### config.mk
export PLATFORM = asap7
export DESIGN_NAME = stopwatch_ctrl
export DESIGN_NICKNAME = d
export VERILOG_FILES = /design/src/rtl/stopwatch_pkg.sv /design/src/rtl/stopwatch_ctrl_debounce.sv /design/src/rtl/stopwatch_ctrl.sv
export SDC_FILE = /design/constraint.sdc
export NUM_CORES = 1
export LEC_CHECK = 0
export BUFFER_PORTS_ARGS = -buffer_cell BUFx4_ASAP7_75t_R
export CORE_AREA = 1.5 1.5 13.9 14.1
export CORNER = BC
export CTS_CLUSTER_DIAMETER = 10
export DETAILED_ROUTE_END_ITERATION = 7
export DIE_AREA = 0 0 15.4 15.6
export GPL_TIMING_DRIVEN = 0
export PLACE_DENSITY = 0.7
export SLEW_MARGIN = 10
export SYNTH_ARGS = -nofsm -noshare
export SYNTH_HDL_FRONTEND = slang
export SYNTH_SLANG_ARGS = --single-unit
### constraint.sdc
# times in ps, capacitances in fF
create_clock -name clock -period 150 [get_ports clock]
set_input_delay 22.5 -clock clock [delete_from_list [all_inputs] [get_ports clock]]
set_output_delay 22.5 -clock clock [all_outputs]
set_load 10 [all_outputs]
### src/rtl/stopwatch_pkg.sv
// Shared types and default constants for the stopwatch control slice.
package stopwatch_pkg;

  typedef enum logic [1:0] {
    IDLE  = 2'd0,
    RUN   = 2'd1,
    PAUSE = 2'd2,
    LAP   = 2'd3
  } sw_state_t;

  localparam int DEBOUNCE_SAMPLES_DEF = 8;
  localparam int BLINK_TICKS_DEF      = 250;

  // Button slots inside the packed button vector.
  localparam int BTN_SS  = 0;
  localparam int BTN_LAP = 1;
  localparam int BTN_CLR = 2;
  localparam int NUM_BTN = 3;

endpackage

### src/rtl/stopwatch_ctrl_debounce.sv
// Single push-button conditioner: 2-FF synchronizer, tick-sampled history,
// hysteretic debounced level and a one-clock press pulse on its rising edge.
module button_debounce #(
  parameter int SAMPLES = 8
) (
  input  logic clock,
  input  logic reset,
  input  logic sample_tick,
  input  logic btn_i,
  output logic press_o
);

  logic [1:0]         sync_q;
  logic [SAMPLES-1:0] hist_q, hist_d;
  logic               level_q, level_d;
  logic               press_q;

  // Next history and level: level only moves once the whole window agrees.
  always_comb begin
    hist_d  = hist_q;
    if (sample_tick) hist_d = {hist_q[SAMPLES-2:0], sync_q[1]};
    level_d = level_q;
    if (&hist_d)       level_d = 1'b1;
    else if (~|hist_d) level_d = 1'b0;
  end

  // Registers; the press pulse is taken from the next level so it appears
  // one clock after the completing sample_tick.
  always_ff @(posedge clock or negedge reset) begin
    if (!reset) begin
      sync_q  <= '0;
      hist_q  <= '0;
      level_q <= 1'b0;
      press_q <= 1'b0;
    end else begin
      sync_q  <= {sync_q[0], btn_i};
      hist_q  <= hist_d;
      level_q <= level_d;
      press_q <= level_d & ~level_q;
    end
  end

  assign press_o = press_q;

endmodule

### src/rtl/stopwatch_ctrl.sv
// Stopwatch control: debounced buttons drive a 4-state FSM that enables /
// clears the seconds counter, latches lap values and blinks while paused.
module stopwatch_ctrl
  import stopwatch_pkg::*;
#(
  parameter int DEBOUNCE_SAMPLES = DEBOUNCE_SAMPLES_DEF,
  parameter int BLINK_TICKS      = BLINK_TICKS_DEF
) (
  input  logic        clock,
  input  logic        reset,
  input  logic        sample_tick,
  input  logic        btn_start_stop,
  input  logic        btn_lap,
  input  logic        btn_clear,
  input  logic [31:0] live_count,
  output logic        count_enable,
  output logic        count_clear,
  output logic [31:0] display_value,
  output logic [7:0]  blank_mask,
  output logic [1:0]  state
);

  localparam int BW = (BLINK_TICKS > 1) ? $clog2(BLINK_TICKS) : 1;
  localparam logic [BW-1:0] BLINK_LAST = BW'(BLINK_TICKS - 1);

  logic [NUM_BTN-1:0] btn_raw, press;
  logic               evt_clr, evt_ss, evt_lap;

  sw_state_t   state_q, state_d;
  logic        en_q, clr_q, clr_d;
  logic [31:0] lap_q, lap_d;
  logic [BW-1:0] cnt_q, cnt_d;
  logic        phase_q, phase_d;

  assign btn_raw[BTN_SS]  = btn_start_stop;
  assign btn_raw[BTN_LAP] = btn_lap;
  assign btn_raw[BTN_CLR] = btn_clear;

  for (genvar b = 0; b < NUM_BTN; b++) begin : g_btn
    button_debounce #(.SAMPLES(DEBOUNCE_SAMPLES)) u_db (
      .clock       (clock),
      .reset       (reset),
      .sample_tick (sample_tick),
      .btn_i       (btn_raw[b]),
      .press_o     (press[b])
    );
  end

  // Only the highest-priority event of a cycle survives.
  assign evt_clr = press[BTN_CLR];
  assign evt_ss  = press[BTN_SS]  & ~evt_clr;
  assign evt_lap = press[BTN_LAP] & ~evt_clr & ~press[BTN_SS];

  // Next-state, clear pulse and lap capture.
  always_comb begin
    state_d = state_q;
    clr_d   = 1'b0;
    lap_d   = lap_q;
    case (state_q)
      IDLE: begin
        if (evt_clr)     clr_d   = 1'b1;
        else if (evt_ss) state_d = RUN;
      end
      RUN: begin
        if (evt_ss) state_d = PAUSE;
        else if (evt_lap) begin
          state_d = LAP;
          lap_d   = live_count;
        end
      end
      LAP: begin
        if (evt_lap)     state_d = RUN;
        else if (evt_ss) state_d = PAUSE;
      end
      PAUSE: begin
        if (evt_clr) begin
          state_d = IDLE;
          clr_d   = 1'b1;
        end else if (evt_ss) state_d = RUN;
      end
      default: state_d = IDLE;
    endcase
  end

  // Blink counter runs only while staying in PAUSE; zero everywhere else,
  // which also gives a fresh phase on every entry into PAUSE.
  always_comb begin
    cnt_d   = '0;
    phase_d = 1'b0;
    if (state_q == PAUSE && state_d == PAUSE) begin
      cnt_d   = cnt_q;
      phase_d = phase_q;
      if (sample_tick) begin
        if (cnt_q == BLINK_LAST) begin
          cnt_d   = '0;
          phase_d = ~phase_q;
        end else begin
          cnt_d = cnt_q + 1'b1;
        end
      end
    end
  end

  // Control state registers.
  always_ff @(posedge clock or negedge reset) begin
    if (!reset) begin
      state_q <= IDLE;
      en_q    <= 1'b0;
      clr_q   <= 1'b0;
      lap_q   <= '0;
      cnt_q   <= '0;
      phase_q <= 1'b0;
    end else begin
      state_q <= state_d;
      en_q    <= (state_d == RUN) || (state_d == LAP);
      clr_q   <= clr_d;
      lap_q   <= lap_d;
      cnt_q   <= cnt_d;
      phase_q <= phase_d;
    end
  end

  assign count_enable  = en_q;
  assign count_clear   = clr_q;
  assign state         = state_q;
  assign display_value = (state_q == LAP) ? lap_q : live_count;
  assign blank_mask    = (state_q == PAUSE) ? {8{phase_q}} : 8'h00;

endmodule

==> impl_metrics.ini, run 1 <==
[die]
design.core.area_um2 = 154
num_rows = 46
die_area_um2 = 240
io_pins = 82
fp.dieH_um = 15.6
start_util_pct = 39.3
die_width_um = 15.4

[timing]
slew_viol_final = 0
finClkSkew_ps = 3.08
post-route-min-period_ps = 218
finalSetupViolCount = 85
rsz0062_at_grt = true
tightest_slew_ps = 168
post-route-period-util_pct = 146
hold_violations = 0
slew_headroom_pct = 47.5
fin_hold_ws_ps = 3.40
fmax_mhz = 4580
tns_ps = -4029
timing.final.ws_setup_ps = -68.4

[route]
vias_per_cell = 6.28
routed_wl_mm = 1.39
drtIter0Drc = 76
via_count = 4608
wl_per_cell_um = 1.89
drt_first_pass_iters = 2
drc = 0
final_antenna_net_count = 0

[cts]
cts.clk_slew.worst_paths_ps = 19
cts_sinks = 80
clk_latency_ps = 47
htreeDepth = 3
cts_tree = done
clockBufferDepth = 2
root_buffer = BUFx4
cts_buffers = 9

[power_and_ir_drop]
power.total_mw = 1.58
powerDensity_nw_per_um2 = 17300
p_leak_nw = 58.7
ir_drop_mv = 7.46

[global_routing]
grt_max_degree = 81
grt_pass1_vias = 4361
grt.total_usage_pct = 6.92
grt_overflow = 0
grt_pass1_wl_mm = 2.22

[logic_synthesis]
synth_area_leader_cell = DFFASRHQNx1
ys_types = 30
synthesis.area_um2 = 60.4
synth_warnings = 1
synth_top_area_share_pct = 50.2
ys_ff_latch = 80
synth.area.top_cells = DFFASRHQNx1, NOR2x1, AO21x1
avgSynthCellArea_um2 = 0.152
yosysSeqAreaShare_pct = 50.2
syn_inst = 397

[worst_setup_path]
crit_fanout = 10
cpPeakStageDelay_ps = 47
cp-end-kind = output pin
crit_path_start_kind = flip-flop
crit_top_cell = BUFx12f
cp_slowest_cell = DFFASRHQNx1
cp_num_buf_inv = 3
worstPathArrival_ps = 196
crit_path_cell_trace = OR2x6 -> BUFx12f -> BUFx12f -> NOR2x1 -> AO21x2 -> BUFx6f
worstSetupPathType = flip-flop to output pin
required_ps = 128
crit_family = flip-flops

[hold_path]
hold_class = input pin to flip-flop

[finish]
layout_common_cells = DFFASRHQNx1, TIEHIx1, AO21x2
fin_util_pct = 59.4
drive_gt1_share_pct = 52.5
n_antenna_cell = 0
layout-area-overhead-vs-synth_pct = 51.2
fin_nets = 675

[placed_design]
port_buffers = 81
gp_congestion = 0.546
dp_slack_ps = -41.3
place_hpwl_um = 897

[status]
run_status = finished, violations left
failed_checks = negative setup slack

[flow_run]
maxCapViolations = 0
Yosys cell counts, drive strengths merged:
| cell | instances |
|---|---|
| AND2 | 12 |
| AND3 | 10 |
| AND4 | 7 |
| AND5 | 2 |
| AO21 | 65 |
| AOI21 | 7 |
| AOI211 | 3 |
| BUF | 31 |
| DFFASRHQN | 80 |
| INV | 27 |
| NAND2 | 24 |
| NAND3 | 3 |
| NOR2 | 59 |
| OA21 | 25 |
| OA211 | 9 |
| OAI21 | 11 |
| OR2 | 3 |
| OR3 | 9 |
| OR4 | 1 |
| OR5 | 4 |
| TIEHI | 1 |
| XNOR2 | 3 |
| XOR2 | 1 |
state kept, by name (all words and copies together), names as in the netlist:
| signal | cells |
|---|---|
| count_clear | 1 |
| phase_q | 1 |
| g_btn.u_db.press_o | 3 |
| g_btn.u_db.hist_q | 24 |
| lap_q | 32 |
| g_btn.u_db.sync_q | 6 |
| g_btn.u_db.level_q | 3 |
| state | 2 |
| cnt_q | 8 |
worst register-to-register path, stage delays in order, from the launching register on:
cell	delay, ps
DFFASRHQNx1	47
BUFx3	20
BUFx12f	15
INVx8	7
AND5x2	30
BUFx12f	19
BUFx12f	18
NOR2x1	9
AO21x2	19
cell families after synthesis:
kind of cell | count (synthesis) | share of synthesized area [%]
flip-flops | 80 | 50.2
buffers and inverters | 58 | 7.39
other | 1 | 0.0725
XOR/XNOR | 4 | 1.06
AND/OR/NAND/NOR | 134 | 20.9
AO/OA/AOI/OAI | 120 | 20.3
cell type report:
cell class                      count  area (um2)
Fill cell                         677        62.3
Timing Repair Buffer              150        18.3
Sequential cell                    80        30.3
Tap cell                           92        2.68
Tie cell                           80        3.50
Inverter                           27        1.33
Clock buffer                       15        1.88
Multi-Input combinational cell    259        28.2
Buffer                             30        4.94
Clock inverter                      1      0.0729
where the power goes:
group	internal (mW)	switching, mW	leakage [nW]
Sequential	0.588	0.0363	8.78
Clock	0.312	0.273	1.58
Combinational	0.173	0.199	48.4
Total	1.07	0.508	58.7
repair_timing:
item	CTS	global route
gates resized for setup	138	45
gates cloned	10	2
setup endpoints to repair	82	86
hold buffers	38	5
endpoints found under the hold margin	35	8
setup buffers	11	6
pin swaps	5	10
worst paths after layout:
path	startpoint	end	slack, ps	cells after the start
min	live_count[3]	lap_q[3]	3	3
min reg2reg	g_btn[1].u_db.sync_q[0]	g_btn[1].u_db.sync_q[1]	30	1
max in group asynchronous	reset	g_btn[1].u_db.hist_q[2]	96	2
min in group asynchronous	reset	lap_q[27]	10	2
max	state[1]	display_value[28]	-68	6
max reg2reg	state[0]	lap_q[11]	-37	8
through the flow:
step,cell area (um2),cells
floorplan,65.4,476
global placement,76.4,649
detailed placement,76.4,649
CTS,88.1,724
global route,91.3,734
finish,91.3,734
metal layers:
layer | global-route usage (%) | vias to the layer above | wire, um
M3 | 14.2 | 251 | 699
M1 | - | 1727 | -
M2 | 15.4 | 2580 | 537
M7 | 0 | - | 0
M4 | 1.67 | 50 | 98
M5 | 2.49 | 0 | 51
M6 | 0 | 0 | 0
Note: power is estimated with default switching activity, not from simulation.
==> inputs of run 2 (changes only) <==
Settings changed: CORE_AREA 1.5 1.5 13.9 14.1 to 1.5 1.5 12.5 12.7, DIE_AREA 0 0 15.4 15.6 to 0 0 14 14.2, PLACE_DENSITY 0.7 to 0.84.
==> run 2 against run 1 <==
Net effect:
- the run ends with negative hold slack, negative setup slack unresolved
- cell area is 1.5% lower
- global-route usage is 0.99 points higher
- sequential power hardly changed
- core utilization is 15 points higher
- sequential share of layout area is 0.51 points higher
- wire length is 4.0% higher
- via count is 2.2% higher
- clock skew is 0.15 ps lower
==> impl_metrics.ini, run 2 (synthesis results as in run 1) <==
[status]
run_status = finished, violations left
failed_checks = negative hold slack, negative setup slack

[die]
fp.dieH_um = 14.2
die_width_um = 14
die_area_um2 = 199
io_pins = 82
num_rows = 41
design.core.area_um2 = 121
start_util_pct = 49.7

[timing]
slew_viol_final = 0
rsz0062_at_grt = true
fmax_mhz = 4570
tightest_slew_ps = 168
timing.final.ws_setup_ps = -68.7
slew_headroom_pct = 47.4
post-route-min-period_ps = 219
post-route-period-util_pct = 146
fin_hold_ws_ps = -1.82
finalSetupViolCount = 85
finClkSkew_ps = 2.93
hold_violations = 1

[worst_setup_path]
reg2reg_depth = 9
crit_start = state[1]
crit_path_start_kind = flip-flop
worstPathArrival_ps = 196
r2r_setup_slack_ps = -43
cp_slowest_cell = DFFASRHQNx1
r2r_end = lap_q[2]
rr_startpoint = state[0]
required_ps = 128
cp-end-kind = output pin
worstSetupPathType = flip-flop to output pin
crit_path_cell_trace = OR2x6 -> BUFx6f -> BUFx12f -> NOR2x1 -> AO21x2 -> BUFx6f
cpPeakStageDelay_ps = 49
crit_fanout = 10
crit_top_cell = BUFx6f

[finish]
n_fill_cell = 457
top_regs = lap_q x32, g_btn.u_db.hist_q x24, cnt_q x8
n_antenna_cell = 0
fin_area_um2 = 89.9
fin_nets = 680
largest_register_ffs = 32
final_cells = 729
layout-area-overhead-vs-synth_pct = 48.9
regMostFlops = lap_q
drive_gt1_share_pct = 50.9
layout_common_cells = DFFASRHQNx1, TIEHIx1, AO21x2

[route]
via_count = 4711
drt_first_pass_iters = 4
wl_per_cell_um = 1.98
vias_per_cell = 6.46
wl_m4_um = 126
final_antenna_net_count = 0
drtIter0Drc = 103
drc = 0
routed_wl_mm = 1.44
wl_m2_um = 502
dr_wl_m3_um = 776

[cts]
clk_latency_ps = 48
cts.clk_slew.worst_paths_ps = 21
cts_sinks = 80
root_buffer = BUFx4
clockBufferDepth = 2
cts_buffers = 9
htreeDepth = 3
cts_tree = done

[global_routing]
grt_pass1_vias = 4304
grt_pass1_wl_mm = 2.07
grt_max_degree = 81
grt.total_usage_pct = 7.91
grt_overflow = 0

[power_and_ir_drop]
p_leak_nw = 57.8
pwr-share-seq_pct = 41.0
switching_share_pct = 34.2
power.total_mw = 1.52
switchingPower_mw = 0.521
pwr-share-clk_pct = 34.6
powerDensity_nw_per_um2 = 16900
p_int_mw = 1.00
p_comb_share_pct = 24.4
ir_drop_mv = 11.0

[placed_design]
dp_slack_ps = -40.9
placed_cell_area_um2 = 76.1
place_hpwl_um = 880
gp_congestion = 0.523
placedCellCount = 639
port_buffers = 81

[hold_path]
hold_class = input pin to async pin

[flow_run]
maxCapViolations = 0
## run 2: changes by cell type in the layout (fill, tap and decap cells not counted), moves of 3 or more
cell | before | now
NOR2x2 | 23 | 12
BUFx4f | 5 | 0
NAND2x1 | 21 | 24
NOR2x1 | 36 | 47
BUFx3 | 9 | 19
NAND2x2 | 3 | 0
## run 2: power groups by stage
stage          Clock, mW  Combinational, mW  Sequential [mW]
4_1_cts            0.529              0.367            0.624
3_5_place_dp           0              0.326            0.640
2_1_floorplan          0              0.228            0.635
5_1_grt            0.556              0.385            0.626
6_report           0.527              0.371            0.624
3_3_place_gp           0              0.323            0.639
## run 2: repair_timing
action,in CTS,in global routing
gates resized for setup,98,59
setup buffers,13,11
endpoints found under the hold margin,35,4
hold buffers,38,4
cloned,4,5
setup endpoints to repair,82,85
pin swaps,5,10
## run 2: layout make-up
type                       count  area (um2)  share of cell area (%)
multi-input combinational    259        27.3                    30.3
tap                           82        2.39                    2.66
tie                           80        3.50                    3.89
clock buffer                  12        1.40                    1.56
inverter                      27        1.31                    1.46
buffer                        30        4.90                    5.45
timing repair buffer         155        18.5                    20.5
clock inverter                 4       0.321                   0.357
sequential                    80        30.3                    33.7
## run 2: metal layers
metal  up-vias  part of all wire (%)  GRT usage (%)
M7           -                     0              0
M6           0                     0              0
M5           0                   2.5           2.57
M4          44                   8.7           1.49
M3         315                    54           17.1
M2        2615                    35           17.3
M1        1737                     -              -
## run 2: worst max path at each step
stage	slack, ps	depth (start not counted)	endpoint
after detailed placement	-41	5	display_value[11]
after global placement	-39	5	display_value[11]
after CTS	-71	7	display_value[29]
after floorplan	-19	6	display_value[10]
after global routing	-73	6	display_value[4]
final	-69	6	display_value[24]
## run 2: through the flow
step,utilization [%],setup TNS (ps)
floorplan,-,-1184
global placement,62.7,-1988
detailed placement,62.7,-2107
CTS,70.0,-4015
global route,74.1,-4388
finish,74.1,-4070
## run 2: worst max-delay path: cells and delay by family (launching register included)
family / cells / cell delay (ps)
AOI/OAI and AO/OA: 1 / 20
buffers and inverters: 3 / 46
DFF: 1 / 49
and+or+nand+nor: 2 / 29
==> inputs of run 3 (changes only) <==
Settings changed: SETUP_SLACK_MARGIN from default to 5.0.
==> run 3 against run 2 <==
Net effect:
- the run ends with negative setup slack unresolved
- maximum frequency is 0.25% higher
- sequential power hardly changed
- die area stayed put
- flip-flop and latch count stayed put
- critical path type unchanged
- critical endpoint is now display_value[28]
- highest routed layer unchanged
==> impl_metrics.ini, run 3 (synthesis results as in run 1) <==
[status]
run_status = finished, violations left
failed_checks = negative setup slack

[die]
design.core.area_um2 = 121
io_pins = 82
fp.dieH_um = 14.2
num_rows = 41
die_width_um = 14
die_area_um2 = 199
start_util_pct = 49.7

[route]
final_antenna_net_count = 0
vias_per_cell = 6.47
drtIter0Drc = 126
drt_first_pass_iters = 4
drc = 0
routed_wl_mm = 1.45
wl_m4_um = 128
wl_m2_um = 504
dr_wl_m3_um = 778
wl_per_cell_um = 1.99
via_count = 4717

[cts]
cts_sinks = 80
cts.clk_slew.worst_paths_ps = 20
root_buffer = BUFx4
htreeDepth = 3
cts_buffers = 9
cts_tree = done
clockBufferDepth = 2
clk_latency_ps = 48

[finish]
multi_input_area_um2 = 27.3
top_regs = lap_q x32, g_btn.u_db.hist_q x24, cnt_q x8
layout-area-overhead-vs-synth_pct = 49.0
drive_gt1_share_pct = 50.9
fin_area_um2 = 89.9
n_antenna_cell = 0
regMostFlops = lap_q
fin_nets = 680
layout_common_cells = DFFASRHQNx1, TIEHIx1, BUFx6f, AO21x2, BUFx2
n_fill_cell = 460
largest_register_ffs = 32
regArea_um2 = 30.3

[timing]
post-route-min-period_ps = 218
hold_violations = 0
finClkSkew_ps = 3.82
finalSetupViolCount = 85
rsz0062_at_grt = true
slew_headroom_pct = 44.8
fmax_mhz = 4580
timing.final.ws_setup_ps = -68.1
post-route-period-util_pct = 145
slew_viol_final = 0
tns_ps = -4025
fin_hold_ws_ps = 1.01
tightest_slew_ps = 177

[worst_setup_path]
crit_family = flip-flops
crit_top_cell = BUFx6f
required_ps = 128
crit_path_cell_trace = OR2x6 -> BUFx6f -> BUFx12f -> NOR2x1 -> AO21x2 -> BUFx6f
r2r_setup_slack_ps = -41
cp_num_buf_inv = 3
crit_start = state[1]
cp_slowest_cell = DFFASRHQNx1
rr_startpoint = state[0]
crit_fanout = 10
cp-end-kind = output pin
crit_path_start_kind = flip-flop
worstPathArrival_ps = 196
worstSetupPathType = flip-flop to output pin
cpPeakStageDelay_ps = 48
reg2reg_depth = 9
r2r_end = lap_q[2]

[global_routing]
grt_max_degree = 81
grt.total_usage_pct = 7.91
grt_pass1_vias = 4304
grt_overflow = 0
grt_pass1_wl_mm = 2.07

[power_and_ir_drop]
power.total_mw = 1.52
ir_drop_mv = 11.0
p_leak_nw = 57.9
powerDensity_nw_per_um2 = 16900

[hold_path]
hold_class = input pin to async pin

[placed_design]
port_buffers = 81
place_hpwl_um = 880
placed_cell_area_um2 = 76.1
dp_slack_ps = -40.9
gp_congestion = 0.523

[flow_run]
maxCapViolations = 0
-- run 3: worst max-delay path by stage --
stage	to	slack, ps	cells past startpoint
6_report	display_value[28]	-68	6
5_1_grt	display_value[4]	-74	6
4_1_cts	display_value[29]	-71	7
3_5_place_dp	display_value[11]	-41	5
3_3_place_gp	display_value[11]	-39	5
2_1_floorplan	display_value[10]	-19	6
-- run 3: cell type report --
cell class	count	share of cell area (%)
flip-flops and latches	80	33.7
multi-input cells	259	30.3
repair buffers	155	20.6
plain buffers	30	5.45
tie cells	80	3.89
well taps	82	2.66
clock buffers	12	1.56
inverters	27	1.46
clock inverters	4	0.357
-- run 3: through the flow --
stage                     util [%]  instances
after floorplan                  -        476
after global placement        62.7        639
after detailed placement      62.7        639
after CTS                     70.0        710
after global routing          74.1        729
final                         74.1        729
-- run 3: power breakdown --
group / internal, mW / switching (mW)
combinational: 0.172 / 0.200
clock: 0.241 / 0.285
sequential: 0.588 / 0.0361
-- run 3: layer usage --
layer | global-route usage (%) | up-vias | share of wire, %
M1 | - | 1737 | -
M4 | 1.49 | 45 | 8.8
M7 | 0 | - | 0
M5 | 2.57 | 0 | 2.8
M3 | 17.1 | 323 | 54
M6 | 0 | 0 | 0
M2 | 17.3 | 2612 | 35
-- run 3: what timing repair did --
| item | in CTS | in global routing |
|---|---|---|
| setup buffers | 13 | 11 |
| endpoints found under the hold margin | 35 | 4 |
| resized for setup | 98 | 61 |
| pin swaps | 5 | 10 |
| hold buffers | 38 | 4 |
| gates cloned | 4 | 5 |
| endpoints found under the setup margin | 82 | 86 |
